This design was run with modified .lib files in place of the original ASAP7 PDK's. Gate delays, capacitances and power were changed (see the excerpt below), so these are not the results of the original ASAP7. The PDK's .lef, .gds and wire RC files are unchanged.

## config.mk

```make
export PLATFORM = asap7
export DESIGN_NAME = dense_layer_par
export DESIGN_NICKNAME = d
export VERILOG_FILES = /design/src/rtl/dense_layer_par.sv
export SDC_FILE = /design/constraint.sdc
export NUM_CORES = 1
export LEC_CHECK = 0
export BUFFER_PORTS_ARGS = -buffer_cell BUFx2_ASAP7_75t_R
export CORE_UTILIZATION = 50
export CORNER = TC
export CTS_BUF_LIST = BUFx16f_ASAP7_75t_R
export DETAILED_ROUTE_END_ITERATION = 12
export PLACE_DENSITY = 0.71
export SLEW_MARGIN = 5
export SYNTH_ARGS = -nofsm -noshare
export SYNTH_HDL_FRONTEND = slang
export SYNTH_SLANG_ARGS = --single-unit
export TC_NLDM_LIB_FILES = /design/modified/asap7sc7p5t_AO_RVT_TT_nldm_211120.lib /design/modified/asap7sc7p5t_INVBUF_RVT_TT_nldm_220122.lib /design/modified/asap7sc7p5t_OA_RVT_TT_nldm_211120.lib /design/modified/asap7sc7p5t_SIMPLE_RVT_TT_nldm_211120.lib /design/modified/asap7sc7p5t_SEQ_RVT_TT_nldm_220123.lib
```

## constraint.sdc

```tcl
# times in ps, capacitances in fF
create_clock -name clk -period 800 [get_ports clk]
set_input_delay 80 -clock clk [delete_from_list [all_inputs] [get_ports clk]]
set_output_delay 80 -clock clk [all_outputs]
set_load 2 [all_outputs]
```

## src/rtl/dense_layer_par.sv

```systemverilog
// dense_layer_par: fully-connected layer y = act(W*x + b).
// An input vector of IN_SIZE signed elements is streamed into a local buffer,
// then OUT_SIZE neurons are evaluated PAR at a time. Each group runs IN_SIZE
// multiply-accumulate steps against a PAR-wide weight word, is rounded back to
// DATA_FRAC fractional bits, biased, saturated, activated and presented on a
// valid/ready output port.
//
// Ports:
//   clk, rst_n          clock, asynchronous active-low reset
//   start, act_mode     begin a pass (IDLE only); activation 0/3 none, 1 ReLU, 2 leaky
//   busy, done          pass in progress; one-cycle end-of-pass pulse
//   in_data/valid/ready input element stream (ready only while loading)
//   weight_addr/data    synchronous weight ROM, data one cycle after address
//   bias_addr/data      synchronous bias ROM, data one cycle after address
//   out_data/valid/ready/out_grp  one PAR-wide result group per handshake
module dense_layer_par #(
  parameter int IN_SIZE      = 9,
  parameter int OUT_SIZE     = 4,
  parameter int PAR          = 2,
  parameter int DATA_WIDTH   = 16,
  parameter int DATA_FRAC    = 8,
  parameter int WEIGHT_WIDTH = 8,
  parameter int WEIGHT_FRAC  = 7,
  localparam int NGRP  = OUT_SIZE / PAR,
  localparam int WA_W  = (NGRP * IN_SIZE > 1) ? $clog2(NGRP * IN_SIZE) : 1,
  localparam int GRP_W = (NGRP > 1) ? $clog2(NGRP) : 1
) (
  input  logic                         clk,
  input  logic                         rst_n,
  input  logic                         start,
  input  logic [1:0]                   act_mode,
  output logic                         busy,
  output logic                         done,
  input  logic [DATA_WIDTH-1:0]        in_data,
  input  logic                         in_valid,
  output logic                         in_ready,
  output logic [WA_W-1:0]              weight_addr,
  input  logic [PAR*WEIGHT_WIDTH-1:0]  weight_data,
  output logic [GRP_W-1:0]             bias_addr,
  input  logic [PAR*DATA_WIDTH-1:0]    bias_data,
  output logic [PAR*DATA_WIDTH-1:0]    out_data,
  output logic                         out_valid,
  input  logic                         out_ready,
  output logic [GRP_W-1:0]             out_grp
);

  localparam int CNT_W = $clog2(IN_SIZE + 1);
  localparam int ACC_W = DATA_WIDTH + WEIGHT_WIDTH + $clog2(IN_SIZE) + 1;
  localparam int PROD_W = DATA_WIDTH + WEIGHT_WIDTH;

  localparam logic [2:0] S_IDLE = 3'd0;
  localparam logic [2:0] S_LOAD = 3'd1;
  localparam logic [2:0] S_MAC  = 3'd2;
  localparam logic [2:0] S_BIAS = 3'd3;
  localparam logic [2:0] S_OUT  = 3'd4;
  localparam logic [2:0] S_DONE = 3'd5;

  localparam logic [CNT_W-1:0] CNT_LAST = CNT_W'(IN_SIZE - 1);
  localparam logic [CNT_W-1:0] CNT_END  = CNT_W'(IN_SIZE);
  localparam logic [GRP_W-1:0] GRP_LAST = GRP_W'(NGRP - 1);

  localparam logic signed [ACC_W:0] RND_HALF = (ACC_W+1)'(64'd1 << (WEIGHT_FRAC - 1));
  localparam logic signed [ACC_W:0] SAT_MAX  = (ACC_W+1)'((64'sd1 <<< (DATA_WIDTH - 1)) - 64'sd1);
  localparam logic signed [ACC_W:0] SAT_MIN  = -SAT_MAX - (ACC_W+1)'(1);
  localparam logic [DATA_WIDTH-1:0] OUT_MAX  = {1'b0, {(DATA_WIDTH-1){1'b1}}};
  localparam logic [DATA_WIDTH-1:0] OUT_MIN  = {1'b1, {(DATA_WIDTH-1){1'b0}}};

  logic [2:0]             state_reg;
  logic [1:0]             mode_reg;
  logic [CNT_W-1:0]       cnt_reg;
  logic [GRP_W-1:0]       grp_reg;
  logic [WA_W-1:0]        waddr_reg;
  logic [DATA_WIDTH-1:0]  x_reg;
  logic [PAR*DATA_WIDTH-1:0] act_all;

  // Depth rounded up to a power of two so the counter can index it directly.
  logic [DATA_WIDTH-1:0]  buffer_mem [0:(1<<CNT_W)-1];

  assign busy        = (state_reg == S_LOAD) || (state_reg == S_MAC) ||
                       (state_reg == S_BIAS) || (state_reg == S_OUT);
  assign done        = (state_reg == S_DONE);
  assign in_ready    = (state_reg == S_LOAD);
  assign out_valid   = (state_reg == S_OUT);
  assign weight_addr = waddr_reg;
  assign bias_addr   = grp_reg;

  // Input buffer with registered read; x_reg lines up with the ROM latency so
  // element j and weight word j are both present in MAC cycle j+1.
  always_ff @(posedge clk) begin
    if (state_reg == S_LOAD && in_valid)
      buffer_mem[cnt_reg] <= in_data;
    if (state_reg == S_MAC)
      x_reg <= buffer_mem[cnt_reg];
  end

  always_ff @(posedge clk or negedge rst_n) begin
    if (!rst_n) begin
      state_reg <= S_IDLE;
      mode_reg  <= 2'd0;
      cnt_reg   <= '0;
      grp_reg   <= '0;
      waddr_reg <= '0;
      out_data  <= '0;
      out_grp   <= '0;
    end else begin
      case (state_reg)
        S_IDLE: begin
          if (start) begin
            state_reg <= S_LOAD;
            mode_reg  <= act_mode;
            cnt_reg   <= '0;
          end
        end
        S_LOAD: begin
          if (in_valid) begin
            if (cnt_reg == CNT_LAST) begin
              state_reg <= S_MAC;
              cnt_reg   <= '0;
              grp_reg   <= '0;
              waddr_reg <= '0;
            end else begin
              cnt_reg <= cnt_reg + CNT_W'(1);
            end
          end
        end
        S_MAC: begin
          // Address stops on the group's last word; the final cycle only drains.
          if (cnt_reg < CNT_LAST)
            waddr_reg <= waddr_reg + WA_W'(1);
          if (cnt_reg == CNT_END)
            state_reg <= S_BIAS;
          else
            cnt_reg <= cnt_reg + CNT_W'(1);
        end
        S_BIAS: begin
          out_data  <= act_all;
          out_grp   <= grp_reg;
          state_reg <= S_OUT;
        end
        S_OUT: begin
          if (out_ready) begin
            if (grp_reg == GRP_LAST) begin
              state_reg <= S_DONE;
            end else begin
              grp_reg   <= grp_reg + GRP_W'(1);
              waddr_reg <= waddr_reg + WA_W'(1);
              cnt_reg   <= '0;
              state_reg <= S_MAC;
            end
          end
        end
        S_DONE:  state_reg <= S_IDLE;
        default: state_reg <= S_IDLE;
      endcase
    end
  end

  genvar gi;
  generate
    for (gi = 0; gi < PAR; gi++) begin : g_lane
      logic [WEIGHT_WIDTH-1:0]  w_lane;
      logic [DATA_WIDTH-1:0]    b_lane;
      logic [PROD_W-1:0]        prod;
      logic [ACC_W-1:0]         acc_reg;
      logic [ACC_W:0]           acc_ext;
      logic [ACC_W:0]           bias_ext;
      logic signed [ACC_W:0]    rnd;
      logic signed [ACC_W:0]    sum;
      logic [DATA_WIDTH-1:0]    sat;
      logic [DATA_WIDTH-1:0]    act;

      assign w_lane = weight_data[gi*WEIGHT_WIDTH +: WEIGHT_WIDTH];
      assign b_lane = bias_data[gi*DATA_WIDTH +: DATA_WIDTH];

      // Operands sign-extended to the product width; the low PROD_W bits of
      // that unsigned product are the exact two's-complement signed product.
      assign prod = {{WEIGHT_WIDTH{x_reg[DATA_WIDTH-1]}}, x_reg} *
                    {{DATA_WIDTH{w_lane[WEIGHT_WIDTH-1]}}, w_lane};

      always_ff @(posedge clk or negedge rst_n) begin
        if (!rst_n)
          acc_reg <= '0;
        else if (state_reg != S_MAC)
          acc_reg <= '0;
        else if (cnt_reg != '0)
          acc_reg <= acc_reg + {{(ACC_W-PROD_W){prod[PROD_W-1]}}, prod};
      end

      always_comb begin
        acc_ext  = {acc_reg[ACC_W-1], acc_reg};
        bias_ext = {{(ACC_W+1-DATA_WIDTH){b_lane[DATA_WIDTH-1]}}, b_lane};
        // Round half up back to the activation scale, then add bias.
        rnd = ($signed(acc_ext) + RND_HALF) >>> WEIGHT_FRAC;
        sum = rnd + $signed(bias_ext);
        if (sum > SAT_MAX)
          sat = OUT_MAX;
        else if (sum < SAT_MIN)
          sat = OUT_MIN;
        else
          sat = sum[DATA_WIDTH-1:0];
        act = sat;
        if (sat[DATA_WIDTH-1]) begin
          if (mode_reg == 2'd1)
            act = '0;
          else if (mode_reg == 2'd2)
            act = $signed(sat) >>> 3;
        end
      end

      assign act_all[gi*DATA_WIDTH +: DATA_WIDTH] = act;
    end
  endgenerate

endmodule

```

## asap7_excerpts/config.mk

```make
# Some lines of asap7/config.mk
# The design's config.mk overrides what is set with ?=.
export DONT_USE_CELLS          = *x1p*_ASAP7* *xp*_ASAP7*
export DONT_USE_CELLS          += SDF* ICG*
export PLACE_DENSITY ?= 0.60
export MIN_ROUTING_LAYER       ?= M2
export MIN_CLK_ROUTING_LAYER   ?= M4
export MAX_ROUTING_LAYER       ?= M7
```

## asap7_excerpts/tech.lef

```lef
# Some lines of asap7/lef/asap7_tech_1x_201209.lef
LAYER M2
  TYPE ROUTING ;
  DIRECTION HORIZONTAL ;
  WIDTH 0.018 ;
  PITCH 0.045 0.036 ;
END M2
LAYER M3
  TYPE ROUTING ;
  DIRECTION VERTICAL ;
  PITCH 0.036 ;
  WIDTH 0.018 ;
END M3
LAYER M4
  TYPE ROUTING ;
  DIRECTION HORIZONTAL ;
  PITCH 0.048 ;
  WIDTH 0.024 ;
END M4
LAYER M5
  TYPE ROUTING ;
  DIRECTION VERTICAL ;
  PITCH 0.048 ;
  WIDTH 0.024 ;
END M5
LAYER M6
  TYPE ROUTING ;
  DIRECTION HORIZONTAL ;
  PITCH 0.064 ;
  WIDTH 0.032 ;
END M6
LAYER M7
  TYPE ROUTING ;
  DIRECTION VERTICAL ;
  PITCH 0.064 ;
  WIDTH 0.032 ;
  TYPE ROUTING ;
  DIRECTION VERTICAL ;
END M7
# Some lines of asap7/lef/asap7sc7p5t_28_R_1x_220121a.lef
SITE asap7sc7p5t
  CLASS CORE ;
  SIZE 0.054 BY 0.270 ;
END asap7sc7p5t
```

## asap7_excerpts/setRC.tcl

```tcl
# Some lines of asap7/setRC.tcl
# kohm/um and fF/um, for estimates until the routed wires are extracted.
set_layer_rc -layer M2 -resistance 4.62311E-02 -capacitance 1.84542E-01
set_layer_rc -layer M3 -resistance 3.63251E-02 -capacitance 1.53955E-01
set_layer_rc -layer M4 -resistance 2.03083E-02 -capacitance 1.89434E-01
set_layer_rc -layer M5 -resistance 1.93005E-02 -capacitance 1.71593E-01
set_layer_rc -layer M6 -resistance 1.18619E-02 -capacitance 1.76146E-01
set_layer_rc -layer M7 -resistance 1.25311E-02 -capacitance 1.47030E-01
set_wire_rc -signal -resistance 3.23151E-02 -capacitance 1.73323E-01
set_wire_rc -clock -resistance 5.13971E-02 -capacitance 1.44549E-01
```

## asap7_excerpts/modified/cells.lib

```liberty
/* modified .lib (not the original values) */
/* An excerpt, not the whole library; the values are the modified ones that the flow read. Cells:
   for some kinds of gate, the type with the most instances after synthesis of the first run. Some
   cells of the worst setup path after layout of the first run are included. Delay tables are given
   for some arcs of that path, cut to the rows and columns near its slews and loads. Of an arc's
   conditions, only those that set its delay on the path are kept. The other tables are samples, cut
   to their first index points. All files have the units and conditions of the first. Other cells,
   attributes and tables are omitted. */
/* /design/modified/asap7sc7p5t_AO_RVT_TT_nldm_211120.lib (modified) */
library (asap7sc7p5t_AO_RVT_TT_nldm_211120) {
  delay_model : table_lookup;
  capacitive_load_unit (1,ff);
  leakage_power_unit : "1pW";
  time_unit : "1ps";
  voltage_unit : "1V";
  nom_voltage : 0.7;
  lu_table_template (delay_template_7x7_x1) {
    variable_1 : input_net_transition;
    variable_2 : total_output_net_capacitance;
  }
  cell (AO21x1_ASAP7_75t_R) {
    area : 0.08748;
    leakage_power () {
      value : 247.519;
    }
    pin (Y) {
      direction : output;
      function : "(A1 * A2) + (B)";
      max_capacitance : 46.08;
    }
    pin (A1) {
      direction : input;
      capacitance : 0.505983;
    }
    pin (A2) {
      direction : input;
      capacitance : 0.518718;
    }
    pin (B) {
      direction : input;
      capacitance : 0.519371;
    }
  }
  cell (AO221x1_ASAP7_75t_R) {
    area : 0.1458;
    pin (Y) {
      direction : output;
      function : "(A1 * A2) + (B1 * B2) + (C)";
      max_capacitance : 46.08;
      timing () {
        related_pin : "B1";
        timing_sense : positive_unate;
        timing_type : combinational;
        when : "(A1 * !A2 * B2 * !C)";
        cell_fall (delay_template_7x7_x1) {
          index_1 ("5, 10");
          index_2 ("0.72, 1.44");
          values ( \
            "27.4232, 31.0881", \
            "28.7017, 32.3548" \
          );
        }
      }
    }
    pin (A1) {
      direction : input;
      capacitance : 0.429438;
    }
    pin (A2) {
      direction : input;
      capacitance : 0.398221;
    }
    pin (B1) {
      direction : input;
      capacitance : 0.471231;
    }
    pin (B2) {
      direction : input;
      capacitance : 0.441308;
    }
    pin (C) {
      direction : input;
      capacitance : 0.438309;
    }
  }
}
/* /design/modified/asap7sc7p5t_INVBUF_RVT_TT_nldm_220122.lib (modified) */
library (asap7sc7p5t_INVBUF_RVT_TT_nldm_211120) {
  lu_table_template (delay_template_7x7_x1) {
    variable_1 : input_net_transition;
    variable_2 : total_output_net_capacitance;
  }
  cell (BUFx2_ASAP7_75t_R) {
    area : 0.0729;
    leakage_power () {
      value : 313.78;
    }
    pin (Y) {
      direction : output;
      function : "A";
      max_capacitance : 92.16;
      timing () {
        related_pin : "A";
        timing_sense : positive_unate;
        timing_type : combinational;
        cell_rise (delay_template_7x7_x1) {
          index_1 ("5, 10, 20");
          index_2 ("1.44, 2.88, 5.76");
          values ( \
            "17.8247, 21.3145, 27.6032", \
            "19.6957, 23.1122, 29.5161", \
            "23.096, 26.5356, 32.7965" \
          );
        }
      }
    }
    pin (A) {
      direction : input;
      capacitance : 0.507565;
    }
  }
  cell (INVx1_ASAP7_75t_R) {
    area : 0.04374;
    leakage_power () {
      value : 93.109;
    }
    pin (Y) {
      direction : output;
      function : "!A";
      max_capacitance : 46.08;
      timing () {
        related_pin : "A";
        timing_sense : negative_unate;
        timing_type : combinational;
        cell_fall (delay_template_7x7_x1) {
          index_1 ("10, 20, 40, 80");
          index_2 ("0.72, 1.44, 2.88, 5.76");
          values ( \
            "4.8592, 6.40055, 9.34718, 15.214", \
            "6.36684, 8.42581, 11.5931, 17.4491", \
            "8.35947, 11.2282, 15.4874, 22.0809", \
            "10.9352, 14.9423, 20.9139, 29.6998" \
          );
        }
      }
    }
    pin (A) {
      direction : input;
      capacitance : 0.787309;
    }
  }
}
/* /design/modified/asap7sc7p5t_OA_RVT_TT_nldm_211120.lib (modified) */
library (asap7sc7p5t_OA_RVT_TT_nldm_211120) {
  lu_table_template (delay_template_7x7_x1) {
    variable_1 : input_net_transition;
    variable_2 : total_output_net_capacitance;
  }
  cell (OA211x2_ASAP7_75t_R) {
    area : 0.11664;
    leakage_power () {
      value : 182.213;
    }
    pin (Y) {
      direction : output;
      function : "(A1 * B * C) + (A2 * B * C)";
      max_capacitance : 92.16;
    }
    pin (A1) {
      direction : input;
      capacitance : 0.473449;
    }
    pin (A2) {
      direction : input;
      capacitance : 0.501401;
    }
    pin (B) {
      direction : input;
      capacitance : 0.381998;
    }
    pin (C) {
      direction : input;
      capacitance : 0.39232;
    }
  }
  cell (OAI21x1_ASAP7_75t_R) {
    area : 0.11664;
    pin (Y) {
      direction : output;
      function : "(!A1 * !A2) + (!B)";
      max_capacitance : 46.08;
      timing () {
        related_pin : "A1";
        timing_sense : negative_unate;
        timing_type : combinational;
        cell_fall (delay_template_7x7_x1) {
          index_1 ("20, 40");
          index_2 ("0.72, 1.44, 2.88");
          values ( \
            "7.32284, 9.09818, 12.236", \
            "9.08565, 11.2575, 14.9522" \
          );
        }
      }
    }
    pin (A1) {
      direction : input;
      capacitance : 1.07903;
    }
    pin (A2) {
      direction : input;
      capacitance : 0.923922;
    }
    pin (B) {
      direction : input;
      capacitance : 1.21317;
    }
  }
}
/* /design/modified/asap7sc7p5t_SIMPLE_RVT_TT_nldm_211120.lib (modified) */
library (asap7sc7p5t_SIMPLE_RVT_TT_nldm_211120) {
  lu_table_template (delay_template_7x7_x1) {
    variable_1 : input_net_transition;
    variable_2 : total_output_net_capacitance;
  }
  power_lut_template (power_template_7x7_x1) {
    variable_1 : input_transition_time;
    variable_2 : total_output_net_capacitance;
  }
  cell (AND2x2_ASAP7_75t_R) {
    area : 0.08748;
    leakage_power () {
      value : 185.735;
    }
    pin (Y) {
      direction : output;
      function : "(A * B)";
      max_capacitance : 92.16;
    }
    pin (A) {
      direction : input;
      capacitance : 0.473659;
    }
    pin (B) {
      direction : input;
      capacitance : 0.515796;
    }
  }
  cell (AND3x1_ASAP7_75t_R) {
    area : 0.08748;
    pin (Y) {
      direction : output;
      function : "(A * B * C)";
      max_capacitance : 46.08;
      timing () {
        related_pin : "A";
        timing_sense : positive_unate;
        timing_type : combinational;
        cell_rise (delay_template_7x7_x1) {
          index_1 ("20, 40");
          index_2 ("1.44, 2.88");
          values ( \
            "28.5933, 34.7923", \
            "33.3785, 39.6561" \
          );
        }
      }
    }
    pin (A) {
      direction : input;
      capacitance : 0.57796;
    }
    pin (B) {
      direction : input;
      capacitance : 0.541955;
    }
    pin (C) {
      direction : input;
      capacitance : 0.541244;
    }
  }
  cell (FAx1_ASAP7_75t_R) {
    area : 0.20412;
    leakage_power () {
      value : 407.403;
    }
    pin (CON) {
      direction : output;
      function : "(!A * !B) + (!A * !CI) + (!B * !CI)";
      max_capacitance : 46.08;
      internal_power () {
        related_pin : "CI";
        when : "(!A * B)";
        rise_power (power_template_7x7_x1) {
          index_1 ("5, 10, 20");
          index_2 ("0.72, 1.44");
          values ( \
            "0.318095, 0.31933", \
            "0.315845, 0.316932", \
            "0.308979, 0.312277" \
          );
        }
      }
    }
    pin (SN) {
      direction : output;
      function : "(A * B * !CI) + (A * !B * CI) + (!A * B * CI) + (!A * !B * !CI)";
      max_capacitance : 46.08;
      timing () {
        related_pin : "CON";
        timing_sense : negative_unate;
        timing_type : combinational_fall;
        when : "(A * B * !CI)";
        cell_fall (delay_template_7x7_x1) {
          index_1 ("40, 80, 160");
          index_2 ("1.44, 2.88");
          values ( \
            "21.3206, 28.5316", \
            "28.1044, 37.7691", \
            "36.763, 50.2552" \
          );
        }
      }
    }
    pin (A) {
      direction : input;
      capacitance : 1.8635;
    }
    pin (B) {
      direction : input;
      capacitance : 2.03664;
    }
    pin (CI) {
      direction : input;
      capacitance : 1.52435;
    }
  }
  cell (NAND2x1_ASAP7_75t_R) {
    area : 0.08748;
    leakage_power () {
      value : 176.997;
    }
    pin (Y) {
      direction : output;
      function : "(!A) + (!B)";
      max_capacitance : 46.08;
      timing () {
        related_pin : "B";
        timing_sense : negative_unate;
        timing_type : combinational;
        cell_rise (delay_template_7x7_x1) {
          index_1 ("5, 10, 20");
          index_2 ("2.88, 5.76, 11.52");
          values ( \
            "10.5799, 17.5832, 31.4747", \
            "11.6158, 18.6612, 32.5689", \
            "13.8174, 20.8317, 34.8229" \
          );
        }
      }
    }
    pin (A) {
      direction : input;
      capacitance : 1.0694;
    }
    pin (B) {
      direction : input;
      capacitance : 1.06956;
    }
  }
  cell (NOR2x1_ASAP7_75t_R) {
    area : 0.08748;
    leakage_power () {
      value : 192.848;
    }
    pin (Y) {
      direction : output;
      function : "(!A * !B)";
      max_capacitance : 46.08;
      timing () {
        related_pin : "A";
        timing_sense : negative_unate;
        timing_type : combinational;
        cell_rise (delay_template_7x7_x1) {
          index_1 ("5, 10");
          index_2 ("0.72, 1.44");
          values ( \
            "5.7926, 7.54369", \
            "6.73104, 8.49596" \
          );
        }
      }
    }
    pin (A) {
      direction : input;
      capacitance : 0.991346;
    }
    pin (B) {
      direction : input;
      capacitance : 1.00701;
    }
  }
  cell (OR3x1_ASAP7_75t_R) {
    area : 0.08748;
    leakage_power () {
      value : 137.313;
    }
    pin (Y) {
      direction : output;
      function : "(A) + (B) + (C)";
      max_capacitance : 46.08;
      timing () {
        related_pin : "A";
        timing_sense : positive_unate;
        timing_type : combinational;
        cell_fall (delay_template_7x7_x1) {
          index_1 ("10, 20, 40");
          index_2 ("0.72, 1.44, 2.88");
          values ( \
            "16.3392, 18.5326, 22.1444", \
            "18.0901, 20.2782, 23.8856", \
            "21.4281, 23.6657, 27.3121" \
          );
        }
      }
    }
    pin (A) {
      direction : input;
      capacitance : 0.632915;
    }
    pin (B) {
      direction : input;
      capacitance : 0.591776;
    }
    pin (C) {
      direction : input;
      capacitance : 0.592082;
    }
  }
  cell (TIEHIx1_ASAP7_75t_R) {
    area : 0.04374;
    leakage_power () {
      value : 1.9115;
    }
    pin (H) {
      direction : output;
      function : "1";
    }
  }
  cell (XNOR2x2_ASAP7_75t_R) {
    area : 0.16038;
    leakage_power () {
      value : 392.651;
    }
    pin (Y) {
      direction : output;
      function : "(A * B) + (!A * !B)";
      max_capacitance : 92.16;
      internal_power () {
        related_pin : "B";
        when : "!A";
        rise_power (power_template_7x7_x1) {
          index_1 ("5, 10, 20");
          index_2 ("1.44, 2.88");
          values ( \
            "0.793299, 0.805997", \
            "0.786886, 0.799057", \
            "0.777441, 0.789612" \
          );
        }
      }
    }
    pin (A) {
      direction : input;
      capacitance : 1.02129;
    }
    pin (B) {
      direction : input;
      capacitance : 0.987365;
    }
  }
  cell (XOR2x2_ASAP7_75t_R) {
    area : 0.16038;
    pin (Y) {
      direction : output;
      function : "(A * !B) + (!A * B)";
      max_capacitance : 92.16;
      timing () {
        related_pin : "B";
        timing_sense : positive_unate;
        timing_type : combinational;
        when : "!A";
        cell_fall (delay_template_7x7_x1) {
          index_1 ("20, 40, 80");
          index_2 ("1.44, 2.88");
          values ( \
            "23.0286, 25.7794", \
            "26.7523, 29.5121", \
            "32.5798, 35.4909" \
          );
        }
      }
    }
    pin (A) {
      direction : input;
      capacitance : 0.966879;
    }
    pin (B) {
      direction : input;
      capacitance : 1.02063;
    }
  }
}
/* /design/modified/asap7sc7p5t_SEQ_RVT_TT_nldm_220123.lib (modified) */
library (asap7sc7p5t_SEQ_RVT_TT_nldm_220123) {
  lu_table_template (delay_template_7x7) {
    variable_1 : input_net_transition;
    variable_2 : total_output_net_capacitance;
  }
  power_lut_template (passive_power_template_7x1) {
    variable_1 : input_transition_time;
  }
  cell (DFFHQNx1_ASAP7_75t_R) {
    area : 0.2916;
    leakage_power () {
      value : 275.684;
    }
    pin (QN) {
      direction : output;
      function : "IQN";
      max_capacitance : 46.08;
      timing () {
        related_pin : "CLK";
        timing_sense : non_unate;
        timing_type : rising_edge;
        cell_rise (delay_template_7x7) {
          index_1 ("10, 20");
          index_2 ("2.88, 5.76");
          values ( \
            "55.285, 67.2602", \
            "58.2179, 70.1941" \
          );
        }
      }
    }
    pin (CLK) {
      direction : input;
      capacitance : 0.512715;
      internal_power () {
        when : "(!D * !QN)";
        fall_power (passive_power_template_7x1) {
          index_1 ("5, 10");
          values ( \
            "0.56236, 0.558997" \
          );
        }
      }
    }
    pin (D) {
      direction : input;
      capacitance : 0.603528;
    }
    ff (IQN,IQNN) {
      clocked_on : "CLK";
      next_state : "!D";
    }
  }
}
```

Results with the modified .lib:
* Yosys cells after proc, flatten, opt, wreduce, memory -nomap -nowiden *
Memories as Yosys holds them, arrays and structs flattened. A register that Yosys moved wholly into a read port is not among the register bits.
Cells that the tools add are included.

storage, ports and cells
  register bits = 106
  RAM bits = 256
  logic and storage cells = 100
  memories kept = 1

cells by class
  add/sub/neg operators = 9
  multiply operators = 2
  $lt $le $gt $ge = 5
  eq/ne operators = 18
  mux-type cells = 41
  reductions and logical operators = 15

memory list
  memory      words  width  rd ports  clocked after Yosys merged registers in  wr ports  RTL line  text
  buffer_mem  16     16     1         1                                        1         77        logic [DATA_WIDTH-1:0] buffer_mem [0:(1<<CNT_W)-1];

operators with widths
  kind                     number
  $mux W16                 8
  $mux W29                 4
  $add A29 B8 Y30 const B  2
  $add A29 B29 Y29         2
  $add A23 B16 Y24         2
  $gt A24 B16 Y1 const B   2
  $lt A24 B16 Y1 const B   2
  $mul A16 B8 Y24          2
  $mux W15                 2
  $mux W5                  5
  $mux W4                  6
  $mux W3                  6
  $pmux W4 S4              1
  $pmux W3 S5              1
  $pmux W5 S3              1
  $reduce_and A6 Y1        2
  $eq A4 B4 Y1 const B     2
  $ne A2 B1 Y1 const B     4
  $ne A2 B2 Y1 const B     4
  $reduce_bool A4 Y1       2
  $eq A3 B2 Y1 const B     2
  $eq A3 B3 Y1 const B     2
  $mux W1                  6
  $add A5 B1 Y5 const B    1
  other kinds (16)         19

* Logic depth before layout (Yosys ltp) *
Gate-level depths: netlist of the first run.

  word-level depth = 8
  mapped depth = 28
  mapped depth without buffers = 25

* Worst setup path before layout of the first run *
OpenSTA, ideal clock, no wires.

  kind = input port to flip-flop
  from = input weight_data[8]
  to = register g_lane[1].acc_reg[28]
  arrival = 852.2 ps
  setup slack = -77.2 ps
  cell stages on the path = 27
  path buffers = 4
  cell sequence = BUFx2 BUFx2 BUFx2 AND2x2 FAx1 INVx1 FAx1 INVx1 FAx1 INVx1 FAx1 XNOR2x2 AOI211x1 AO21x1 AO21x1 AND2x2 MAJx2 AO31x2 AO21x1 AO31x2 MAJx2 AO21x1 AO221x1 BUFx2 AND4x1 OR3x1 AOI22x1

between the ends
  word-level cells in the longest chain between the ends = 4

ends and longest elaborated chain
  element               RTL line  text
  from (decl)           38        input logic [PAR*WEIGHT_WIDTH-1:0] weight_data,
  $mul A16 B8 Y24       177       assign prod = {{WEIGHT_WIDTH{x_reg[DATA_WIDTH-1]}}, x_reg} *
  $add A29 B29 Y29      186       acc_reg <= acc_reg + {{(ACC_W-PROD_W){prod[PROD_W-1]}}, prod};
  $mux W29              185       else if (cnt_reg != '0)
  $mux W29              183       else if (state_reg != S_MAC)
  to (signal assigned)  186
  to (decl)             164       logic [ACC_W-1:0] acc_reg;

Every way passes these cells. The select of a mux whose other input is x is not followed.
A chain may end at the register's enable or synchronous reset.

* Worst setup path after layout of the first run *
  from = register x_reg[0], read port of buffer_mem
  to = register g_lane[0].acc_reg[28]

between the ends
  word-level cells in the longest chain between the ends = 4

ends and longest elaborated chain
  element               RTL line  text
  from (decl)           73        logic [DATA_WIDTH-1:0] x_reg;
  $mul A16 B8 Y24       177
  $add A29 B29 Y29      186
  $mux W29              185
  $mux W29              183
  to (signal assigned)  186
  to (decl)             164

Every way passes these cells. The select of a mux whose other input is x is not followed.

* The excerpt's cells in the synthesized netlist of the first run *
instances and area
  cell type         number  area (um^2)
  INVx1             589     25.763
  AO21x1            394     34.467
  NOR2x1            355     31.055
  AND2x2            321     28.081
  NAND2x1           299     26.157
  BUFx2             283     20.631
  DFFHQNx1          272     79.315
  XNOR2x2           239     38.331
  FAx1              195     39.803
  OA211x2           195     22.745
  AND3x1            145     12.685
  OR3x1             98      8.573
  XOR2x2            66      10.585
  OAI21x1           43      5.016
  AO221x1           23      3.353
  TIEHIx1           1       0.044
  other types (36)  844     131.687
  total             4362    518.290

* Cell delays on the worst setup path of the routed design of the first run *
Loads are pin plus wire capacitance. Wire resistance can move a delay away from a plain table lookup.

launch
  kind = flip-flop to flip-flop
  clock arrival at the launching flip-flop = 84.0 ps

arc by arc
  cell type      timing arc  transitions  wire delay to the input (ps)  slew at the input (ps)  fanout  load capacitance (fF)  cell delay (ps)
  DFFHQNx1       CLK->QN     rise->rise   0.0                           19.2                    4       3.42                   60.1
  INVx2          A->Y        rise->fall   0.2                           38.1                    5       4.02                   12.1
  AND2x4         A->Y        fall->fall   0.5                           14.9                    1       2.07                   21.1
  FAx1           B->CON      fall->rise   0.1                           8.5                     1       1.07                   22.5
  INVx1          A->Y        rise->fall   0.0                           35.5                    1       1.91                   11.8
  FAx1           A->SN       fall->fall   0.1                           13.7                    2       1.80                   55.8
  XOR2x2         B->Y        fall->fall   0.1                           53.2                    1       1.61                   29.0
  FAx1           CI->CON     fall->rise   0.1                           10.0                    5       4.30                   44.5
  FAx1           CON->SN     rise->fall   0.0                           85.9                    2       1.52                   29.3
  INVx1          A->Y        fall->rise   0.1                           45.5                    1       1.88                   15.2
  FAx1           A->SN       rise->fall   0.0                           17.8                    1       1.75                   55.8
  FAx1           CI->CON     fall->rise   0.2                           51.6                    1       0.83                   30.4
  (+2 left out)  n/a         n/a          n/a                           n/a                     n/a     n/a                    n/a
  OR3x1          A->Y        fall->fall   0.1                           12.1                    2       1.16                   18.0
  AO221x1        B2->Y       fall->fall   0.1                           9.2                     2       1.60                   33.4
  AO222x2        B1->Y       fall->fall   0.2                           19.7                    2       1.73                   46.6
  AO31x2         A1->Y       fall->fall   0.2                           17.2                    2       1.18                   21.1
  AO221x1        B1->Y       fall->fall   0.2                           8.6                     2       1.01                   29.8
  AO221x1        B2->Y       fall->fall   0.1                           15.5                    2       1.40                   34.3
  OR4x1          D->Y        fall->fall   0.1                           18.3                    2       1.25                   25.7
  AO32x1         A2->Y       fall->fall   0.1                           10.9                    1       1.15                   32.1
  NAND2x1        B->Y        fall->rise   0.1                           15.0                    5       4.98                   17.6
  AND3x1         A->Y        rise->rise   0.5                           32.0                    2       2.13                   34.3
  OAI21x1        A1->Y       rise->fall   0.3                           24.6                    1       1.12                   8.7
  AOI22x1        A1->Y       fall->rise   0.1                           23.8                    1       0.75                   18.2

end of the path
  arrival = 834.5 ps
  required time = 859.1 ps
  setup slack = 24.6 ps

Results with the modified .lib:
==> impl_metrics.py, run 1 <==
metrics = {
    "clocking": {
        "clk_latency_ps": 86,
        "cts_root_buf": "BUFx16f",
        "cts_tree": "done",
        "cts-buffers-inserted": 24,
        "clockBufferDepth": 3,
        "htree_levels": 1,
        "cts_hold_repair.buffers": 0,
        "cts_sinks": 378,
        "clk_pin_slew_ps": 19,
    },
    "placement": {
        "io_buffers": 113,
        "gpl.final_weighted_congestion": 0.594,
        "place_area_um2": 539,
        "hpwlAfterDp_um": 7950,
    },
    "drt": {
        "vias": 36596,
        "wl_m2_um": 4270,
        "routed-wl-m3_um": 5100,
        "routed_via_density": 7.50,
        "drc": 0,
        "routed-wl-m4_um": 918,
        "drt-total-wl_um": 10600,
        "dr.pass1.iters": 4,
        "ant_nets": 0,
        "drt_iter0_drc": 875,
        "wire_per_inst_um": 2.16,
    },
    "timing": {
        "fmax_mhz": 1290,
        "final_hold_viol_count": 0,
        "setup_viol": 0,
        "fin_crit_ps": 775,
        "fin_skew_ps": 10.4,
        "slew_violations": 35,
        "maxSlewHeadroom_pct": -7.86,
        "rsz0062_at_grt": "yes",
        "max_slew.worst_pin.slew_ps": 345,
        "fin_crit_sh_pct": 96.9,
    },
    "floorplan": {
        "io_pins": 114,
        "initial_core_util_pct": 50.6,
        "rows": 118,
        "fp.dieH_um": 34.2,
        "dieArea_um2": 1170,
        "core_um2": 1020,
        "die_x_um": 34.2,
    },
    "run_status": {
        "outcome": "finished with violations",
        "violations": "max-slew violations",
    },
    "cells_and_area": {
        "design_area_um2": 551,
        "n_antenna_cell": 0,
        "largest_reg_flops": 256,
        "num-nets-final": 4831,
        "syn2layout_area_growth_pct": 6.40,
        "drive_gt1_share_pct": 35.6,
    },
    "critical_path": {
        "startpoint_type": "register",
        "cp_max_fo": 5,
        "r2r_slack_ps": 25,
        "critPathRequiredTime_ps": 859,
        "path_class": "register to register",
        "cp_data_arrival_time_ps": 835,
        "critPathCaptureType": "register",
    },
    "yosys": {
        "ys_types": 52,
        "synthCells": 4362,
        "synth_seq_cells": 378,
        "async_reset_ff_share_pct": 28.0,
        "yosysMostFrequentCell": "INVx1",
        "synth_compound_area_share_pct": 23.0,
        "avgSynthCellArea_um2": 0.119,
        "synth_ff_type": "DFFHQNx1",
        "synth-simple-area-share_pct": 25.7,
        "yosys.area_share.adder_pct": 9.12,
        "synthTopCellsByArea": "DFFHQNx1 15%, DFFASRHQNx1 7.8%, FAx1 7.7%, XNOR2x2 7.4%, AO21x1 6.7%",
        "synth_common_cells": "589 x INVx1, 394 x AO21x1, 355 x NOR2x1",
        "ys_seq_area_share_pct": 23.1,
        "synth_comb_area_leader": "simple AND/OR/NAND/NOR gates",
        "ys_warn_count": 1,
        "synth_top_cell_area_share_pct": 15.3,
        "synth_area_um2": 518,
        "yosys.area.top_type": "DFFHQNx1",
        "synth_xor_area_share_pct": 9.61,
    },
    "job": {
        "drv_cap": 0,
    },
    "global_routing": {
        "grt_pass1_vias": 32551,
        "grt_max_degree": 120,
        "grt_pass1_wl_um": 16600,
        "track_usage_pct": 10.7,
        "grt_overflow": 0,
    },
    "hold_path": {
        "holdCritPathClass": "primary input to asynchronous set/reset pin",
    },
}
==> layout by cell type (no fill, tap or decap), types with 63 or more instances in the layout <==
master / synthesis / layout
OR3x1: 98 / 98
INVx1: 589 / 588
FAx1: 195 / 195
OR4x1: 63 / 63
OA21x2: 157 / 157
OR2x2: 95 / 95
DFFHQNx1: 272 / 272
AO21x1: 394 / 393
AND2x2: 321 / 315
AND3x1: 145 / 144
BUFx3: 7 / 241
NAND2x1: 299 / 298
NOR2x1: 355 / 355
XOR2x2: 66 / 66
BUFx2: 283 / 112
OA211x2: 195 / 195
DFFASRHQNx1: 106 / 106
XNOR2x2: 239 / 239
TIEHIx1: 1 / 106
==> final timing paths <==
path / depth (start not counted) / startpoint / endpoint
setup / recovery: 24 / x_reg[0]$_DFFE_PP_ / g_lane[0].acc_reg[28]$_DFFE_PN0P_
max in group asynchronous: 2 / rst_n / weight_addr[3]$_DFFE_PN0P_
setup reg to reg: 24 / x_reg[0]$_DFFE_PP_ / g_lane[0].acc_reg[28]$_DFFE_PN0P_
hold / removal: 1 / rst_n / g_lane[0].acc_reg[23]$_DFFE_PN0P_
min in group clk: 3 / out_ready / bias_addr$_DFFE_PN0P_
hold reg to reg: 1 / out_data[30]$_DFFE_PN0P_ / out_data[30]$_DFFE_PN0P_
==> routing by layer <==
layer,track usage (%),part of all wire [%]
M7,0,0.019
M6,0,0.0095
M5,1.64,2.5
M4,1.71,8.7
M3,21.7,48
M2,27.1,40
==> cells by family (layout without fill, tap and decap cells) <==
kind of cell	Yosys count	in the layout
buf+inv	893	1009
xor+xnor	310	310
other cells	1	106
fa+ha+maj	252	252
flops	378	378
compound gates	1057	1057
simple gates	1471	1471
==> cell type report <==
type | count | area, um^2
inverter | 590 | 26.0
tap | 296 | 8.63
tie | 106 | 4.64
fill | 5433 | 472
timing repair buffer | 374 | 32.3
clock inverter | 17 | 1.41
clock buffer | 27 | 8.66
sequential | 378 | 119
multi-input combinational | 3090 | 350
timing repair inverter | 1 | 0.0437
==> critical path: stages (launching register included) <==
cell,delay (ps)
DFFHQNx1,60
INVx2,12
AND2x4,21
FAx1,22
INVx1,12
FAx1,56
XOR2x2,29
FAx1,74
INVx1,15
FAx1,56
FAx1,30
INVx1,12
MAJx2,27
OR3x1,18
AO221x1,33
AO222x2,47
AO31x2,21
AO221x1,30
AO221x1,34
OR4x1,26
AO32x1,32
NAND2x1,18
AND3x1,34
OAI21x1,9
AOI22x1,18
==> metrics by stage <==
stage | utilization [%] | instances | TNS, ps | worst slack (ps) | hold slack, ps
after detailed placement | 52.6 | 4809 | -308 | -35.9 | 48.9
after global routing | 53.9 | 4879 | -11.9 | -5.63 | 11.2
after global placement | 52.6 | 4809 | -216 | -28.4 | 49.1
final | 53.9 | 4879 | 0 | 24.6 | 18.0
after CTS | 53.7 | 4858 | 0 | 1.94 | 5.70
after floorplan | - | 4467 | -61.3 | -15.6 | 47.6
==> what timing repair did <==
action | in CTS | in global routing
gates resized for setup | 0 | 13
setup buffers | 5 | 20
endpoints found under the setup margin | 8 | 12
gates cloned | 0 | 1
pin swaps | 4 | 27
Power of run 1 is not shown: default switching activity piles up to over one toggle a cycle in this logic, so the estimate is an artifact.
==> inputs of run 2 (changes only) <==
CORE_UTILIZATION = 58   (was 50)
PLACE_DENSITY = 0.8   (was 0.71)
Results with the modified .lib:
==> impl_metrics.py, run 2 (same netlist as run 1, synthesis figures left out) <==
metrics = {
    "run_status": {
        "outcome": "finished, final reports clean",
    },
    "critical_path": {
        "cp_data_arrival_time_ps": 841,
        "path_class": "register to register",
        "slowest_delay_ps": 69,
        "startpoint_type": "register",
        "crit_path_frequent_cell": "FAx1",
        "crit_path_top_delay_cell": "FAx1",
        "critPathBufInv": 6,
        "cp_max_fo": 8,
        "critPathCaptureType": "register",
        "critPathRequiredTime_ps": 859,
        "cp_top_family": "adder cells",
    },
    "drt": {
        "dr.pass1.iters": 4,
        "drt_iter0_drc": 1132,
        "drc": 0,
        "wl_m2_um": 3860,
        "wire_per_inst_um": 2.13,
        "routed_via_density": 7.62,
        "routed-wl-m3_um": 5070,
        "routed-wl-m4_um": 1180,
        "drt-total-wl_um": 10400,
        "ant_nets": 0,
        "vias": 37086,
    },
    "floorplan": {
        "core_um2": 887,
        "initial_core_util_pct": 58.4,
        "dieArea_um2": 1020,
        "die_x_um": 31.9,
        "fp.dieH_um": 31.9,
        "io_pins": 114,
        "rows": 110,
    },
    "global_routing": {
        "grt_pass1_wl_um": 16500,
        "grt_pass1_vias": 33282,
        "grt_overflow": 0,
        "track_usage_pct": 12.1,
        "grt_max_degree": 87,
    },
    "clocking": {
        "cts_root_buf": "BUFx16f",
        "cts_hold_repair.buffers": 0,
        "cts_tree": "done",
        "clockBufferDepth": 3,
        "htree_levels": 1,
        "clk_pin_slew_ps": 16,
        "cts-buffers-inserted": 24,
        "cts_sinks": 378,
        "clk_latency_ps": 85,
    },
    "placement": {
        "gpl.final_weighted_congestion": 0.620,
        "io_buffers": 113,
        "hpwlAfterDp_um": 7860,
        "place_ws_ps": -54.9,
        "dp.cells": 4788,
    },
    "timing": {
        "setup_tns_ps": 0,
        "fin_skew_ps": 11.1,
        "final_hold_viol_count": 0,
        "setup_viol": 0,
        "fin_crit_ps": 782,
        "setup_ws_ps": 17.9,
        "max_slew.worst_pin.slew_ps": 219,
        "maxSlewHeadroom_pct": 31.7,
        "slew_violations": 0,
        "fin_crit_sh_pct": 97.8,
        "rsz0062_at_grt": "yes",
        "fmax_mhz": 1280,
    },
    "cells_and_area": {
        "instances_no_fill": 4866,
        "mostFrequentLayoutCell": "INVx1",
        "final_cell_mix": "591 x INVx1, 391 x AO21x1, 355 x NOR2x1",
        "n_antenna_cell": 0,
        "num-nets-final": 4840,
        "drive_gt1_share_pct": 35.6,
        "syn2layout_area_growth_pct": 6.52,
        "largest_reg_flops": 256,
    },
    "job": {
        "drv_cap": 0,
    },
    "hold_path": {
        "holdCritPathClass": "primary input to asynchronous set/reset pin",
    },
}
-- run 2: layout make-up --
class | count | area, um^2
Tie cell | 106 | 4.64
Inverter | 590 | 26.0
Clock buffer | 28 | 8.98
Clock inverter | 14 | 1.21
Sequential cell | 378 | 119
Timing Repair Buffer | 384 | 33.6
Tap cell | 276 | 8.05
Multi-Input combinational cell | 3090 | 350
Fill cell | 4488 | 335
-- run 2: what timing repair did --
| item | 4_1_cts | 5_1_grt |
|---|---|---|
| setup endpoints to repair | 8 | 13 |
| pin swaps | 8 | 40 |
| resized for setup | 0 | 21 |
| setup buffers | 9 | 28 |
-- run 2: final timing paths --
path                            cells past startpoint                startpoint                                 to  slack, ps
max in group asynchronous                           2                     rst_n         weight_addr[1]$_DFFE_PN0P_        658
worst max register to register                     26        x_reg[3]$_DFFE_PP_  g_lane[0].acc_reg[28]$_DFFE_PN0P_         18
worst min register to register                      1  out_data[31]$_DFFE_PN0P_           out_data[31]$_DFFE_PN0P_         48
min in group clk                                    3                 out_ready              bias_addr$_DFFE_PN0P_         19
worst min-delay path                                1                     rst_n  g_lane[0].acc_reg[21]$_DFFE_PN0P_         16
worst max-delay path                               26        x_reg[3]$_DFFE_PP_  g_lane[0].acc_reg[28]$_DFFE_PN0P_         18
-- run 2: routing by layer --
| metal | vias up | share of wire, % | global-route usage (%) |
|---|---|---|---|
| M1 | 14253 | - | - |
| M2 | 20444 | 37 | 30.1 |
| M3 | 2223 | 49 | 24.8 |
| M4 | 158 | 11 | 2.03 |
| M5 | 4 | 2.4 | 1.88 |
| M6 | 4 | 0.0096 | 0 |
| M7 | - | 0.25 | 0.265 |
-- run 2: through the flow --
step,cell area (um^2),util (%),hold slack [ps]
floorplan,525,-,47.6
global placement,538,60.6,49.1
finish,552,62.2,15.9
detailed placement,538,60.6,49.3
CTS,549,61.9,10.9
global route,552,62.2,14.7
Power of run 2 is left out for the same reason.
==> inputs of run 3 (changes only) <==
CORE_UTILIZATION = 59   (was 58)
PLACE_DENSITY = 0.78   (was 0.8)
clock period = 760 ps   (was 800 ps; I/O delays follow)
Results with the modified .lib:
==> impl_metrics.py, run 3 (same netlist as run 1, synthesis figures left out) <==
metrics = {
    "floorplan": {
        "dieArea_um2": 1000,
        "fp.dieH_um": 31.6,
        "rows": 109,
        "initial_core_util_pct": 59.5,
        "core_um2": 871,
        "die_x_um": 31.6,
        "io_pins": 114,
    },
    "drt": {
        "top_layer": "M7",
        "drc": 0,
        "routed_via_density": 7.55,
        "drt_iter0_drc": 1001,
        "wire_per_inst_um": 2.08,
        "routed-wl-m3_um": 5100,
        "dr.pass1.iters": 4,
        "ant_nets": 0,
        "vias": 37503,
        "wl_m2_um": 3850,
        "drt-total-wl_um": 10300,
        "routed-wl-m4_um": 1150,
    },
    "timing": {
        "fmax_mhz": 1290,
        "setup_ws_ps": -18.1,
        "fin_crit_sh_pct": 102,
        "fin_skew_ps": 15.3,
        "slew_violations": 0,
        "max_slew.worst_pin.slew_ps": 257,
        "rsz0062_at_grt": "yes",
        "maxSlewHeadroom_pct": 19.8,
        "fin_crit_ps": 778,
        "setup_tns_ps": -56.1,
        "setup_viol": 6,
        "final_hold_viol_count": 0,
    },
    "cells_and_area": {
        "num-nets-final": 4945,
        "drive_gt1_share_pct": 37.2,
        "largest_reg_flops": 256,
        "instances_no_fill": 4969,
        "n_antenna_cell": 0,
        "final_cell_mix": "590 x INVx1, 391 x AO21x1, 353 x NOR2x1",
        "final_util_pct": 64.5,
        "mostFrequentLayoutCell": "INVx1",
        "nFillCells": 4532,
        "syn2layout_area_growth_pct": 8.37,
    },
    "clocking": {
        "cts-buffers-inserted": 24,
        "clk_latency_ps": 90,
        "htree_levels": 1,
        "cts_tree": "done",
        "cts_hold_repair.buffers": 0,
        "clk_pin_slew_ps": 18,
        "cts_root_buf": "BUFx16f",
        "cts_sinks": 378,
        "clockBufferDepth": 3,
    },
    "critical_path": {
        "timing.rr.end": "g_lane[0].acc_reg[28]$_DFFE_PN0P_",
        "critPathRequiredTime_ps": 819,
        "cp_max_fo": 5,
        "startpoint_type": "register",
        "rr_worst_depth": 24,
        "cp_data_arrival_time_ps": 837,
        "r2r-start": "x_reg[0]$_DFFE_PP_",
        "path_class": "register to register",
        "r2r_slack_ps": -18,
        "critPathCaptureType": "register",
    },
    "hold_path": {
        "holdCritPathClass": "primary input to asynchronous set/reset pin",
    },
    "global_routing": {
        "track_usage_pct": 12.3,
        "grt_max_degree": 115,
        "grt_pass1_vias": 33927,
        "grt_pass1_wl_um": 16600,
        "grt_overflow": 0,
    },
    "placement": {
        "io_buffers": 113,
        "gpl.final_weighted_congestion": 0.627,
        "dp.cells": 4882,
        "hpwlAfterDp_um": 7910,
    },
    "run_status": {
        "outcome": "finished with violations",
        "violations": "negative setup slack",
    },
    "job": {
        "drv_cap": 0,
    },
}
run 3: changes by cell type in the layout (fill, tap and decap cells not counted), sizes merged:
cell     change
CKINVDC      +1
BUF        +102
INV          +3
run 3: cell type report:
| type | count | area [um^2] | share of cell area [%] |
|---|---|---|---|
| Sequential cell | 378 | 119 | 21.3 |
| Inverter | 590 | 26.0 | 4.63 |
| Tie cell | 106 | 4.64 | 0.825 |
| Tap cell | 273 | 7.96 | 1.42 |
| Multi-Input combinational cell | 3090 | 350 | 62.4 |
| Timing Repair Buffer | 489 | 43.4 | 7.73 |
| Clock buffer | 25 | 8.02 | 1.43 |
| Clock inverter | 18 | 1.66 | 0.296 |
run 3: how the worst max path moves through the flow:
stage                                   from                                end  slack [ps]  depth (start not counted)
after floorplan               weight_data[8]  g_lane[1].acc_reg[24]$_DFFE_PN0P_         -50                         27
after CTS                 x_reg[0]$_DFFE_PP_  g_lane[0].acc_reg[28]$_DFFE_PN0P_         -18                         24
after global placement        weight_data[7]  g_lane[0].acc_reg[28]$_DFFE_PN0P_         -67                         24
after detailed placement      weight_data[7]  g_lane[0].acc_reg[28]$_DFFE_PN0P_         -72                         24
final                     x_reg[0]$_DFFE_PP_  g_lane[0].acc_reg[28]$_DFFE_PN0P_         -18                         24
after global routing      x_reg[0]$_DFFE_PP_  g_lane[0].acc_reg[28]$_DFFE_PN0P_         -42                         24
run 3: metal layers:
| layer | global-route usage [%] | vias to the layer above |
|---|---|---|
| M3 | 25.2 | 2128 |
| M5 | 2.02 | 4 |
| M1 | - | 14465 |
| M2 | 30.0 | 20748 |
| M4 | 2.23 | 154 |
| M6 | 0 | 4 |
| M7 | 0.0278 | - |
run 3: through the flow:
step	hold WS [ps]	instance area (um^2)	setup WS, ps
global placement	49.1	547	-67.1
detailed placement	49.1	547	-72.0
CTS	6.11	559	-18.2
global route	8.12	562	-42.2
floorplan	47.6	526	-49.7
finish	10.5	562	-18.1
run 3: repair_timing:
| item | 4_1_cts | 5_1_grt |
|---|---|---|
| setup endpoints to repair | 13 | 12 |
| endpoints found under the hold margin | 0 | 0 |
| pin swaps | 33 | 59 |
| gates resized for setup | 7 | 15 |
| setup buffers | 25 | 19 |
run 3: worst max-delay path, stage by stage (launching register included):
cell	delay, ps
DFFHQNx1	57
INVx1	12
AND2x4	21
FAx1	21
INVx1	12
FAx1	54
XOR2x2	29
FAx1	74
INVx1	15
FAx1	60
FAx1	32
INVx1	12
MAJx2	27
OR3x1	18
AO221x1	32
AO222x2	46
AO31x2	21
AO221x1	30
AO221x1	35
OR4x1	26
AO32x1	32
NAND2x1	18
AND3x1	34
OAI21x1	8
AOI22x1	18
Power of run 3 is left out for the same reason.
